[config.mk]
export PLATFORM = ihp-sg13g2
export DESIGN_NAME = mem_port_arbiter_flat
export DESIGN_NICKNAME = d
export VERILOG_FILES = /design/src/rtl/mem_port_arbiter_if.sv /design/src/rtl/mem_port_arbiter.sv /design/src/flat_wrapper.sv
export SDC_FILE = /design/constraint.sdc
export NUM_CORES = 1
export LEC_CHECK = 0
export BUFFER_PORTS_ARGS = -buffer_cell sg13g2_buf_2
export CORE_AREA = 20 20 174 177
export DETAILED_ROUTE_END_ITERATION = 16
export DIE_AREA = 0 0 194 197
export HOLD_SLACK_MARGIN = 0.08
export PLACE_DENSITY = 0.85
export SETUP_SLACK_MARGIN = 0.05
export SLEW_MARGIN = 20
export SYNTH_ARGS = -nofsm -noshare
export SYNTH_HDL_FRONTEND = slang
export SYNTH_SLANG_ARGS = --single-unit
[constraint.sdc]
create_clock -name clk_i -period 2.25 [get_ports clk_i]
set_input_delay 0.1125 -clock clk_i [delete_from_list [all_inputs] [get_ports clk_i]]
set_output_delay 0.1125 -clock clk_i [all_outputs]
set_load 0.01 [all_outputs]
[src/rtl/mem_port_arbiter_if.sv]
// mem_port_arbiter_if
//   Bundles the fetch port, the data port, the unified-memory port and the
//   pipeline status signals of the memory port arbiter.
//
//   Signal groups:
//     IF  : if_req_i, if_addr_i -> if_rdata_o, if_ack_o
//     DM  : dm_req_i, dm_we_i, dm_addr_i, dm_wdata_i -> dm_rdata_o, dm_ack_o
//     MEM : mem_en_o, mem_we_o, mem_addr_o, mem_wdata_o <- mem_rdata_i
//     STAT: stall_o, busy_o
//
//   Modports:
//     slave  - the arbiter itself
//     master - the CPU / memory model side driving the arbiter
interface mem_port_arbiter_if #(
  parameter int ADDR_W = 32,
  parameter int DATA_W = 32
);
  logic              if_req_i;
  logic [ADDR_W-1:0] if_addr_i;
  logic [DATA_W-1:0] if_rdata_o;
  logic              if_ack_o;

  logic              dm_req_i;
  logic              dm_we_i;
  logic [ADDR_W-1:0] dm_addr_i;
  logic [DATA_W-1:0] dm_wdata_i;
  logic [DATA_W-1:0] dm_rdata_o;
  logic              dm_ack_o;

  logic              mem_en_o;
  logic              mem_we_o;
  logic [ADDR_W-1:0] mem_addr_o;
  logic [DATA_W-1:0] mem_wdata_o;
  logic [DATA_W-1:0] mem_rdata_i;

  logic              stall_o;
  logic              busy_o;

  modport slave (
    input  if_req_i, if_addr_i,
    input  dm_req_i, dm_we_i, dm_addr_i, dm_wdata_i,
    input  mem_rdata_i,
    output if_rdata_o, if_ack_o,
    output dm_rdata_o, dm_ack_o,
    output mem_en_o, mem_we_o, mem_addr_o, mem_wdata_o,
    output stall_o, busy_o
  );

  modport master (
    output if_req_i, if_addr_i,
    output dm_req_i, dm_we_i, dm_addr_i, dm_wdata_i,
    output mem_rdata_i,
    input  if_rdata_o, if_ack_o,
    input  dm_rdata_o, dm_ack_o,
    input  mem_en_o, mem_we_o, mem_addr_o, mem_wdata_o,
    input  stall_o, busy_o
  );
endinterface

[src/rtl/mem_port_arbiter.sv]
// mem_port_arbiter
//   Shares one single-ported unified memory between instruction fetch (IF)
//   and data load/store (DM). Each access is a fixed-latency transaction
//   IDLE -> ISSUE -> WAIT -> RESP; the owner gets a one-cycle ack in RESP.
//   stall_o freezes the pipe while any request is pending and not acked.
//
//   Ports:
//     clk_i, rst_i  - clock, synchronous active-high reset
//     bus (slave)   - IF/DM request ports, memory port, stall_o, busy_o
//
//   Parameters: ADDR_W, DATA_W, MEM_LAT (1..15), STARVE_MAX (1..15)
//
//   Build option: define MEM_ARB_STARVE_EN to let IF win the next grant
//   after STARVE_MAX consecutive DM grants made while IF was waiting.
//   Without it DM has strict priority.
//
//   state | meaning
//   ------+--------------------------------------------------------
//   IDLE  | sample requests, grant and latch the winner
//   ISSUE | mem_en_o high for one cycle with the latched access
//   WAIT  | count to MEM_LAT, then capture read data for the owner
//   RESP  | owner's ack pulses; no grant, next cycle is IDLE
module mem_port_arbiter #(
  parameter int ADDR_W     = 32,
  parameter int DATA_W     = 32,
  parameter int MEM_LAT    = 2,
  parameter int STARVE_MAX = 4
) (
  input logic              clk_i,
  input logic              rst_i,
  mem_port_arbiter_if.slave bus
);

  if (MEM_LAT < 1 || MEM_LAT > 15 || STARVE_MAX < 1 || STARVE_MAX > 15) begin : g_param_check
    $error("mem_port_arbiter: MEM_LAT and STARVE_MAX must be within 1..15");
  end

  typedef enum logic [1:0] {IDLE, ISSUE, WAIT, RESP} state_t;

  state_t            state;
  logic [3:0]        lat_cnt;
  logic              owner_dm;
  logic              txn_we;
  logic              mem_en_q;
  logic              mem_we_q;
  logic [ADDR_W-1:0] mem_addr_q;
  logic [DATA_W-1:0] mem_wdata_q;
  logic [DATA_W-1:0] if_rdata_q;
  logic [DATA_W-1:0] dm_rdata_q;
  logic              if_ack_q;
  logic              dm_ack_q;
  logic              busy_q;
  logic              grant_dm;
  logic              grant_if;

`ifdef MEM_ARB_STARVE_EN
  logic [3:0] starve_cnt;
  logic       force_if;

  // Only meaningful when IF is actually waiting; otherwise DM still wins.
  assign force_if = bus.if_req_i && (starve_cnt == 4'(STARVE_MAX));
  assign grant_dm = bus.dm_req_i && !force_if;
`else
  assign grant_dm = bus.dm_req_i;
`endif
  assign grant_if = bus.if_req_i && !grant_dm;

  always_ff @(posedge clk_i) begin
    if (rst_i) begin
      state       <= IDLE;
      lat_cnt     <= '0;
      owner_dm    <= 1'b0;
      txn_we      <= 1'b0;
      mem_en_q    <= 1'b0;
      mem_we_q    <= 1'b0;
      mem_addr_q  <= '0;
      mem_wdata_q <= '0;
      if_rdata_q  <= '0;
      dm_rdata_q  <= '0;
      if_ack_q    <= 1'b0;
      dm_ack_q    <= 1'b0;
      busy_q      <= 1'b0;
`ifdef MEM_ARB_STARVE_EN
      starve_cnt  <= '0;
`endif
    end else begin
      if_ack_q <= 1'b0;
      dm_ack_q <= 1'b0;
      case (state)
        IDLE: begin
          if (grant_dm || grant_if) begin
            owner_dm    <= grant_dm;
            txn_we      <= grant_dm && bus.dm_we_i;
            mem_en_q    <= 1'b1;
            mem_we_q    <= grant_dm && bus.dm_we_i;
            mem_addr_q  <= grant_dm ? bus.dm_addr_i : bus.if_addr_i;
            mem_wdata_q <= grant_dm ? bus.dm_wdata_i : '0;
            busy_q      <= 1'b1;
            state       <= ISSUE;
`ifdef MEM_ARB_STARVE_EN
            if (grant_if)
              starve_cnt <= '0;
            else if (bus.if_req_i)
              starve_cnt <= starve_cnt + 4'd1;
`endif
          end
        end
        ISSUE: begin
          mem_en_q    <= 1'b0;
          mem_we_q    <= 1'b0;
          mem_addr_q  <= '0;
          mem_wdata_q <= '0;
          lat_cnt     <= 4'd1;
          state       <= WAIT;
        end
        WAIT: begin
          if (lat_cnt == 4'(MEM_LAT)) begin
            if (!txn_we) begin
              if (owner_dm)
                dm_rdata_q <= bus.mem_rdata_i;
              else
                if_rdata_q <= bus.mem_rdata_i;
            end
            dm_ack_q <= owner_dm;
            if_ack_q <= !owner_dm;
            state    <= RESP;
          end else begin
            lat_cnt <= lat_cnt + 4'd1;
          end
        end
        RESP: begin
          busy_q <= 1'b0;
          state  <= IDLE;
        end
        default: state <= IDLE;
      endcase
    end
  end

  assign bus.mem_en_o    = mem_en_q;
  assign bus.mem_we_o    = mem_we_q;
  assign bus.mem_addr_o  = mem_addr_q;
  assign bus.mem_wdata_o = mem_wdata_q;
  assign bus.if_rdata_o  = if_rdata_q;
  assign bus.dm_rdata_o  = dm_rdata_q;
  assign bus.if_ack_o    = if_ack_q;
  assign bus.dm_ack_o    = dm_ack_q;
  assign bus.busy_o      = busy_q;

  // Drops in the ack cycle so the pipe advances exactly once per access.
  assign bus.stall_o = (bus.if_req_i & ~if_ack_q) | (bus.dm_req_i & ~dm_ack_q);

endmodule
[src/flat_wrapper.sv]
// flat-port wrapper written by rule: the top's interface ports become plain ports
module mem_port_arbiter_flat 
#(
  parameter int ADDR_W     = 32,
  parameter int DATA_W     = 32,
  parameter int MEM_LAT    = 2,
  parameter int STARVE_MAX = 4
)
  (clk_i, rst_i, bus_if_req_i, bus_if_addr_i, bus_dm_req_i, bus_dm_we_i, bus_dm_addr_i, bus_dm_wdata_i, bus_mem_rdata_i, bus_if_rdata_o, bus_if_ack_o, bus_dm_rdata_o, bus_dm_ack_o, bus_mem_en_o, bus_mem_we_o, bus_mem_addr_o, bus_mem_wdata_o, bus_stall_o, bus_busy_o);
  mem_port_arbiter_if #(.ADDR_W(ADDR_W), .DATA_W(DATA_W)) bus_i ();
  input logic clk_i;
  input logic rst_i;
  input wire logic [$bits(bus_i.if_req_i)-1:0] bus_if_req_i;
  input wire logic [$bits(bus_i.if_addr_i)-1:0] bus_if_addr_i;
  input wire logic [$bits(bus_i.dm_req_i)-1:0] bus_dm_req_i;
  input wire logic [$bits(bus_i.dm_we_i)-1:0] bus_dm_we_i;
  input wire logic [$bits(bus_i.dm_addr_i)-1:0] bus_dm_addr_i;
  input wire logic [$bits(bus_i.dm_wdata_i)-1:0] bus_dm_wdata_i;
  input wire logic [$bits(bus_i.mem_rdata_i)-1:0] bus_mem_rdata_i;
  output wire logic [$bits(bus_i.if_rdata_o)-1:0] bus_if_rdata_o;
  output wire logic [$bits(bus_i.if_ack_o)-1:0] bus_if_ack_o;
  output wire logic [$bits(bus_i.dm_rdata_o)-1:0] bus_dm_rdata_o;
  output wire logic [$bits(bus_i.dm_ack_o)-1:0] bus_dm_ack_o;
  output wire logic [$bits(bus_i.mem_en_o)-1:0] bus_mem_en_o;
  output wire logic [$bits(bus_i.mem_we_o)-1:0] bus_mem_we_o;
  output wire logic [$bits(bus_i.mem_addr_o)-1:0] bus_mem_addr_o;
  output wire logic [$bits(bus_i.mem_wdata_o)-1:0] bus_mem_wdata_o;
  output wire logic [$bits(bus_i.stall_o)-1:0] bus_stall_o;
  output wire logic [$bits(bus_i.busy_o)-1:0] bus_busy_o;
  assign bus_i.if_req_i = bus_if_req_i;
  assign bus_i.if_addr_i = bus_if_addr_i;
  assign bus_i.dm_req_i = bus_dm_req_i;
  assign bus_i.dm_we_i = bus_dm_we_i;
  assign bus_i.dm_addr_i = bus_dm_addr_i;
  assign bus_i.dm_wdata_i = bus_dm_wdata_i;
  assign bus_i.mem_rdata_i = bus_mem_rdata_i;
  assign bus_if_rdata_o = bus_i.if_rdata_o;
  assign bus_if_ack_o = bus_i.if_ack_o;
  assign bus_dm_rdata_o = bus_i.dm_rdata_o;
  assign bus_dm_ack_o = bus_i.dm_ack_o;
  assign bus_mem_en_o = bus_i.mem_en_o;
  assign bus_mem_we_o = bus_i.mem_we_o;
  assign bus_mem_addr_o = bus_i.mem_addr_o;
  assign bus_mem_wdata_o = bus_i.mem_wdata_o;
  assign bus_stall_o = bus_i.stall_o;
  assign bus_busy_o = bus_i.busy_o;
  mem_port_arbiter #(.ADDR_W(ADDR_W), .DATA_W(DATA_W), .MEM_LAT(MEM_LAT), .STARVE_MAX(STARVE_MAX)) u_core (.clk_i(clk_i), .rst_i(rst_i), .bus(bus_i));
endmodule
==> impl_results.md, run 1 <==
- FF+latch count, synth: approximately 140
- RSZ-0062 raised after global routing: false
- Gate Count Post-Synth: 647
- Area of the multi-input gates: 3910 µm²
- FP Rows: 40
- Starting density of the core: roughly 50%
- Slew HR: 80.5%
- Die area: between 30000 and 40000 µm²
- Share of layout cells above drive strength 1: ~28%
- H-tree levels: 5
- GRT Overall Usage: between 10% and 20%
- Initial antenna violation count: 0
- # resized after CTS: 0
- Failing checks: fanout limit
- Run status: finished with violations
- Final wirelength: ~37 mm
- Yosys top cell by area: dfrbpq_1
- Chip width: 194 µm
- Final hold viol count: 0
- Core footprint: 23200 µm²
- Yosys top cell area share: 59.4%
- Wire length on Metal4: 3.18 mm
- Filler Cells Inserted: between 800 and 900
- Top post-synthesis cells by area: dfrbpq_1, nand2_1, a21oi_1
- Die Ht: 197 µm
- Metal3 routed WL: 13.6 mm
- Max Root-Sink Buffers: 3
- CP arrival: 1810 ps
- Sequential cell area: 6910 µm²
- Total gr overflow: 0
- Skew final: just under 10 ps
- Pleak: 477 nW
- Count leader, synth: dfrbpq_1
- CP Max Fanout: 8
- Hold WS: about 150 ps
- Power, Total: 0.00746 W
- First-pass detailed-route iteration total: 5
- First-pass GRT wire length: between 50 and 60 mm
- CP Launch Type: flip-flop
- P&R area growth vs syn: 58.9%
- Post-layout minimum cycle time: between 1500 and 2000 ps
- Nets@finish: 1381
- TritonCTS clock tree: done
- Yosys warns: 1
- Final setup TNS: 0 ps
- N_taps: 0
- Worst Max-Slew Pin Slew: 489 ps
- Vias in the first global route: 7000
- Synth Flop Type: dfrbpq_1
- Antenna diode count: 0
- Placed cell count: 1066
- Post-route antenna net violation count: 0
- Post-synthesis cell area: 11600 µm²
- F_max: 631 MHz
- Final HPWL from detailed placement: 22.7 mm
- Post-CTS Setup Bufs: 0
- Wirelength per Cell: 29.3 µm
- Worst Reg-to-Reg Cells: 7
- CTS Buf Count: 49
- CTS root buf: buf_8
- Peak VDD IR: about 10 mV
- Detailed-route via count: 7086
- Ports: 267
- Max-fanout violation count: 1
- Mapped Avg Cell Area: approximately 18 µm²
- Clock sinks: ~140
- Netlist cell types: 30
- CP required: 2480 ps
- Vias per cell: 5.63
- Final setup viols: 0
- I/O Buffers: ~270
- Final non-filler cell total: 1259
- Worst hold path depth: 5
- GP Congestion: approximately 0.56
- MaxCap Viol Count: 0
- Commonest cells in the netlist: dfrbpq_1, nand2_1, a21oi_1
- Fin crit share: a little over two thirds
- Seq/Total Area, Yosys: 59.4%
- Initial drt markers: 644
- Final Max Slew Viols: 0
- Pwr Density: 403 nW/µm²
- Worst hold path type: in -> reg
- Wl on Metal2: between 20 and 25 mm
- Hold_buf cts: 131
- Largest net degree at the start of global routing: 17
- CP endpoint kind: flip-flop
- Worst skew pair latency: 370 ps
- Critical path class: reg -> reg
- DRC: 0
- Clock transition at path regs: around 30 ps
## worst max-delay path: stages, from the launching register on
cell      delay [ps]
dfrbpq_1         200
buf_1            180
and2_1           190
and4_1           280
buf_1            180
buf_1            200
nand2_1          120
a21oi_1           90
## state kept, by name, indices dropped and copies added, names as in the netlist, 2 cells and up
register and flops:
u_core.bus.dm_rdata_o 32, u_core.bus.if_rdata_o 32, u_core.bus.mem_addr_o 32, u_core.bus.mem_wdata_o 32, u_core.lat_cnt 4, u_core.state 2
## metrics by stage
| step | worst slack, ps | instance area (µm²) | utilization (%) |
|---|---|---|---|
| after floorplan | 1330 | 12700 | - |
| after global placement | 836 | 14800 | 63.6 |
| after detailed placement | 769 | 14800 | 63.6 |
| after CTS | 693 | 18500 | 79.6 |
| after global routing | 550 | 18500 | 79.6 |
| final | 666 | 18500 | 79.6 |
## path summary, 6_finish.rpt
| check | from | to | slack, ps |
|---|---|---|---|
| setup / recovery | u_core.state[1] | u_core.bus.dm_rdata_o[0] | 670 |
| hold / removal | bus_dm_req_i | u_core.txn_we | 150 |
| setup reg to reg | u_core.state[1] | u_core.bus.dm_rdata_o[0] | 670 |
| hold reg to reg | u_core.bus.mem_addr_o[4] | u_core.bus.mem_addr_o[4] | 290 |
## logic make-up (layout without fill, tap and decap cells)
kind of cell,Yosys count,count (layout),share of synthesized area [%]
other cells,1,141,0.0624
compound gates,177,177,14.5
flops,141,141,59.4
xor+xnor,1,1,0.125
simple gates,268,268,19.0
buf+inv,59,531,6.97
## per-layer routing
metal   vias up  track usage, %  part of all wire (%)
Metal1     3353               -                     -
Metal3      397            16.3                    37
Metal2     3334            34.7                    55
Metal4        2            1.75                   8.6
Metal5        -               0                0.0054
## power by group
| group | internal [W] | total (W) | switching (W) |
|---|---|---|---|
| logic | 0.000362 | 0.000746 | 0.000384 |
| clock network | 0.00212 | 0.00307 | 0.000944 |
| registers | 0.00358 | 0.00364 | 0.0000674 |
## final cells by class
type,instances,area share [%]
sequential,141,37.4
inverter,5,0.147
clock buffer,49,8.14
clock inverter,13,0.383
tie,141,5.54
timing repair buffer,464,27.3
multi-input combinational,446,21.1
## cells in the final DEF (no fill, tap or decap), drive strengths merged, types with 3 or more instances in the layout
cell type / instances
a21oi: 103
a22oi: 36
and2: 3
buf: 382
dfrbpq: 141
dlygate4sd3: 131
inv: 18
nand2: 167
nand3: 3
nor2: 45
nor2b: 33
nor3: 3
nor4: 3
o21ai: 36
or2: 3
tiehi: 141
No activity file was read; power rests on OpenSTA's default activity.
==> run 2, diff against run 1 <==
--- a/config.mk
+++ b/config.mk
@@ -6,11 +6,11 @@
 export NUM_CORES = 1
 export LEC_CHECK = 0
 export BUFFER_PORTS_ARGS = -buffer_cell sg13g2_buf_2
-export CORE_AREA = 20 20 174 177
+export CORE_AREA = 20 20 182 185
 export DETAILED_ROUTE_END_ITERATION = 16
-export DIE_AREA = 0 0 194 197
+export DIE_AREA = 0 0 202 205
 export HOLD_SLACK_MARGIN = 0.08
-export PLACE_DENSITY = 0.85
+export PLACE_DENSITY = 0.81
 export SETUP_SLACK_MARGIN = 0.05
 export SLEW_MARGIN = 20
 export SYNTH_ARGS = -nofsm -noshare
==> constraint.sdc (replaced) <==
create_clock -name clk_i -period 1.4 [get_ports clk_i]
set_input_delay 0.07 -clock clk_i [delete_from_list [all_inputs] [get_ports clk_i]]
set_output_delay 0.07 -clock clk_i [all_outputs]
set_load 0.01 [all_outputs]
==> impl_results.md, run 2 (synthesis results as in run 1) <==
- Run status: finished with violations
- Failing checks: fanout limit
- Share of layout cells above drive strength 1: 28.4% (+0.41 points)
- Nets@finish: 1391 (+0.72%)
- # resized after CTS: 0 (unchanged)
- Worst skew pair latency: 370 ps (about the same)
- CTS Buf Count: 49 (unchanged)
- Skew final: 8.45 ps (-1.32 ps)
- CP endpoint kind: flip-flop
- Worst hold path type: in -> reg
- Pwr Density: 643 nW/µm² (+59%)
- Filler Cells Inserted: 1063 (+27%)
- Hold_buf cts: 131 (unchanged)
- P&R area growth vs syn: 60.0%
- Final Max Slew Viols: 0 (unchanged)
- GP Congestion: 0.603 (+7.3%)
- Metal4 track demand over resource: 1.37% (-0.38 points)
- Clock sinks: 141 (unchanged)
- Max Root-Sink Buffers: 3 (unchanged)
- Chip width: 202 µm (+4.1%)
- Initial antenna violation count: 0 (unchanged)
- Design area: 18600 µm² (+0.72%)
- Hold WS: 131 ps (-15.9 ps)
- Final setup viols: 0 (unchanged)
- Vias in the first global route: 6875 (-1.8%)
- Largest net degree at the start of global routing: 17 (unchanged)
- Most common cell after layout, fill and taps aside: buf_2
- CP required: 1620 ps (-860 ps)
- Final hold viol count: 0 (unchanged)
- Final HPWL from detailed placement: 23.3 mm (+2.4%)
- RSZ-0062 raised after global routing: false
- Post-CTS Setup Bufs: 0 (unchanged)
- Total gr overflow: 0 (unchanged)
- Starting density of the core: 45.3% (-4.8 points)
- Max-fanout violation count: 1 (unchanged)
- CTS root buf: buf_8
- Final setup TNS: 0 ps (unchanged)
- Detailed-route via count: 7109 (+0.32%)
- GRT Overall Usage: 11.4% (-1.2 points)
- Die Ht: 205 µm (+4.1%)
- Most frequent cells in the layout: buf_2, dfrbpq_1, tiehi
- TritonCTS clock tree: done
- First-pass detailed-route iteration total: 5 (unchanged)
- Final wirelength: 36.2 mm (-2.0%)
- DRC: 0 (unchanged)
- Initial drt markers: 601 (-6.7%)
- GR Util Metal3: 14.0% (-2.3 points)
- H-tree levels: 5 (unchanged)
- N_taps: 0 (unchanged)
- Post-place instance area: 14900 µm² (+0.90%)
- First-pass GRT wire length: 52.8 mm (-1.4%)
- CP Max Fanout: 8 (unchanged)
- Final Util: 72.5% (-7.1 points)
- Die area: 41400 µm² (+8.4%)
- Metal2 Resource Use GR: 32.9% (-1.7 points)
- Pleak: 618 nW (+30%)
- Worst Max-Slew Pin Slew: 218 ps (-271 ps)
- Post-layout minimum cycle time: 1220 ps (-361 ps)
- CP Launch Type: flip-flop
- Post-route antenna net violation count: 0 (unchanged)
- Grt peak-use layer: Metal2
- Critical path class: reg -> reg
- Fin crit share: 87.4% (+17 points)
- Ports: 267 (unchanged)
- Clock transition at path regs: 30 ps (about the same)
- Core footprint: 25700 µm² (+11%)
- Peak VDD IR: 79.4 mV (+670%)
- Antenna diode count: 0 (unchanged)
- Vias per cell: 5.60 (-0.47%)
- Slew HR: 91.3% (+11 points)
- F_max: 817 MHz (+29%)
- MaxCap Viol Count: 0 (unchanged)
- Wirelength per Cell: 28.5 µm (-2.7%)
- CP arrival: 1440 ps (-370 ps)
- I/O Buffers: 266 (unchanged)
- FP Rows: 42 (+5.0%)
==> run 2: stage by stage <==
| step | std cells | worst slack (ps) | power (W) |
|---|---|---|---|
| floorplan | 787 | 475 | 0.00643 |
| detailed placement | 1076 | 221 | 0.00677 |
| CTS | 1269 | 206 | 0.0119 |
| global placement | 1076 | 282 | 0.00675 |
| global route | 1269 | 97.7 | 0.0123 |
| finish | 1269 | 177 | 0.0120 |
==> run 2: critical path, cell delays in order (launching register included) <==
cell	delay, ps
dfrbpq_1	230
buf_1	160
inv_1	130
a21oi_2	210
buf_4	200
nand2_2	60
o21ai_1	70
==> run 2: routing by layer <==
metal,vias to the layer above,wire (µm)
Metal5,-,0
Metal3,362,12900
Metal2,3365,20300
Metal1,3382,-
Metal4,0,2980
==> run 2: final cells by class <==
class                           count  area [µm²]  share of cell area [%]
Tie cell                          141        1020                    5.50
Multi-Input combinational cell    446        3910                    21.0
Clock buffer                       49        1500                    8.08
Timing Repair Buffer              474        5170                    27.8
Sequential cell                   141        6910                    37.1
Clock inverter                     13        70.8                   0.380
Inverter                            5        27.2                   0.146
==> run 2: worst paths after layout <==
kind	startpoint	endpoint	slack [ps]	depth (start not counted)
worst min register to register	u_core.bus.mem_addr_o[22]	u_core.bus.mem_addr_o[22]	290	2
worst min-delay path	bus_dm_req_i	u_core.txn_we	130	5
worst max register to register	u_core.state[1]	u_core.bus.mem_addr_o[21]	180	6
worst max-delay path	u_core.state[1]	u_core.bus.mem_addr_o[21]	180	6
==> run 2: where the power goes <==
group	internal [W]	total, W	switching, W
logic	0.000592	0.00120	0.000611
registers	0.00575	0.00586	0.000110
clock network	0.00341	0.00491	0.00150
==> run 3, diff against run 2 <==
--- a/config.mk
+++ b/config.mk
@@ -9,6 +9,7 @@
 export CORE_AREA = 20 20 182 185
 export DETAILED_ROUTE_END_ITERATION = 16
 export DIE_AREA = 0 0 202 205
+export GPL_TIMING_DRIVEN = 0
 export HOLD_SLACK_MARGIN = 0.08
 export PLACE_DENSITY = 0.81
 export SETUP_SLACK_MARGIN = 0.05
==> impl_results.md, run 3 (synthesis results as in run 1) <==
- Run status: finished with violations
- Failing checks: fanout limit
- Post-place instance area: 15400 µm² (+3.2%)
- Clock transition at path regs: 30 ps (about the same)
- Post-layout minimum cycle time: 1270 ps (+50.1 ps)
- GRT Overall Usage: 12.1% (+0.69 points)
- Vias per cell: 5.57 (-0.54%)
- F_max: 785 MHz (-3.9%)
- Die Ht: 205 µm (unchanged)
- Ports: 267 (unchanged)
- TritonCTS clock tree: done
- RSZ-0062 raised after global routing: false
- R2r setup slk: 130 ps (-50 ps)
- P&R area growth vs syn: 65.0%
- DRC: 0 (unchanged)
- Vias in the first global route: 7096 (+3.2%)
- Peak VDD IR: 15.5 mV (-80%)
- Final setup viols: 0 (unchanged)
- Grt peak-use layer: Metal2
- CP Launch Type: flip-flop
- Max Root-Sink Buffers: 3 (unchanged)
- CP required: 1630 ps (about the same)
- Max-fanout violation count: 1 (unchanged)
- R2r endpoint: u_core.bus.mem_addr_o[12]
- Final Max Slew Viols: 0 (unchanged)
- Share of layout cells above drive strength 1: 31.4% (+2.9 points)
- Fin crit share: 91.0% (+3.6 points)
- CTS root buf: buf_8
- Most common cell after layout, fill and taps aside: buf_2
- Reg2Reg Launch Point: u_core.state[1]
- Metal4 track demand over resource: 1.48% (+0.12 points)
- Core footprint: 25700 µm² (unchanged)
- Final hold viol count: 0 (unchanged)
- Critical path startpoint: u_core.state[1]
- Total gr overflow: 0 (unchanged)
- FP Rows: 42 (unchanged)
- Detailed-route via count: 7232 (+1.7%)
- First-pass detailed-route iteration total: 4 (-1)
- Die area: 41400 µm² (unchanged)
- Worst Max-Slew Pin Slew: 224 ps (+5.88 ps)
- Worst skew pair latency: 370 ps (about the same)
- Slew HR: 91.1% (-0.23 points)
- Final HPWL from detailed placement: 24.7 mm (+6.1%)
- Chip width: 202 µm (unchanged)
- Worst Reg-to-Reg Cells: 9 (+3)
- Starting density of the core: 45.3% (unchanged)
- Wirelength per Cell: 29.5 µm (+3.3%)
- Antenna diode count: 0 (unchanged)
- Pleak: 594 nW (-3.9%)
- Clock sinks: 141 (unchanged)
- MaxCap Viol Count: 0 (unchanged)
- Final Util: 74.7% (+2.3 points)
- Hold WS: 97.1 ps (-34.1 ps)
- Metal2 Resource Use GR: 34.1% (+1.1 points)
- I/O Buffers: 265 (-0.38%)
- Pwr Density: 635 nW/µm² (-1.3%)
- Worst hold path depth: 5 (unchanged)
- Critical path class: reg -> reg
- N_taps: 0 (unchanged)
- GR Util Metal3: 15.5% (+1.5 points)
- Hold path start: bus_dm_req_i
- Area of the multi-input gates: 3910 µm² (unchanged)
- Largest net degree at the start of global routing: 17 (unchanged)
- CTS Buf Count: 49 (unchanged)
- Worst setup path end: u_core.bus.mem_addr_o[12]
- Filler Cells Inserted: 1028 (-3.3%)
- Nets@finish: 1420 (+2.1%)
- GP Congestion: 0.607 (+0.71%)
- CP endpoint kind: flip-flop
- CP Max Fanout: 8 (unchanged)
- Initial antenna violation count: 0 (unchanged)
- Initial drt markers: 608 (+1.2%)
- Post-route antenna net violation count: 0 (unchanged)
- H-tree levels: 5 (unchanged)
- Skew final: 6.58 ps (-1.88 ps)
- Sequential cell area: 6910 µm² (unchanged)
- Most frequent cells in the layout: buf_2, dfrbpq_1, tiehi
- Final wirelength: 38.3 mm (+5.7%)
- CP arrival: 1500 ps (+60 ps)
- Worst hold path type: in -> reg
- First-pass GRT wire length: 55.8 mm (+5.6%)
- Design area: 19200 µm² (+3.1%)
[run 3: changes by cell type in the layout (fill, tap and decap cells not counted), sizes merged]
| cell | delta |
|---|---|
| buf | +29 |
[run 3: per-layer routing]
layer / share of wire, % / routed length (µm) / vias to the layer above
Metal2: 55 / 21000 / 3396
Metal4: 8.5 / 3240 / 6
Metal1: - / - / 3444
Metal5: 0.11 / 42 / -
Metal3: 36 / 13900 / 386
[run 3: metrics by stage]
| step | instances | setup slack [ps] | setup TNS [ps] | power, W |
|---|---|---|---|---|
| 2_1_floorplan | 787 | 475 | 0 | 0.00643 |
| 3_3_place_gp | 1052 | 382 | 0 | 0.00683 |
| 3_5_place_dp | 1097 | -59.3 | -1130 | 0.00690 |
| 4_1_cts | 1294 | 51.6 | 0 | 0.0120 |
| 5_1_grt | 1298 | 51.5 | 0 | 0.0125 |
| 6_report | 1298 | 127 | 0 | 0.0122 |
[run 3: worst min path at each step]
stage,end,slack (ps)
after floorplan,u_core.bus.dm_rdata_o[0],180
after CTS,u_core.txn_we,80
after global placement,u_core.bus.dm_rdata_o[20],250
after detailed placement,u_core.bus.dm_rdata_o[31],250
final,u_core.txn_we,100
after global routing,u_core.txn_we,90
[run 3: critical path, stage by stage, from the launching register on]
cell	delay (ps)
dfrbpq_1	190
buf_8	80
buf_2	120
nor2_2	110
nand2_2	70
or2_1	110
buf_4	100
buf_8	90
buf_2	130
o21ai_1	140
[run 3: power breakdown]
part	total, W	switching [W]	internal, W
sequential	0.00584	0.0000936	0.00575
combinational	0.00139	0.000673	0.000717
clock	0.00495	0.00154	0.00341
total	0.0122	0.00230	0.00988
[run 3: final cells by class]
cell class / instances / share of cell area [%]
Timing Repair Buffer: 449 / 25.9
Buffer: 54 / 4.08
Clock inverter: 13 / 0.369
Tie cell: 141 / 5.33
Sequential cell: 141 / 36.0
Inverter: 5 / 0.151
Multi-Input combinational cell: 446 / 20.4
Clock buffer: 49 / 7.84
[run 3: timing repair]
action / in CTS / in global routing
setup endpoints to repair: 25 / 65
setup buffers: 4 / 4
hold buffers: 131 / 0
hold endpoints to repair: 132 / 0
gates resized for setup: 2 / 16
pin swaps: 2 / 3
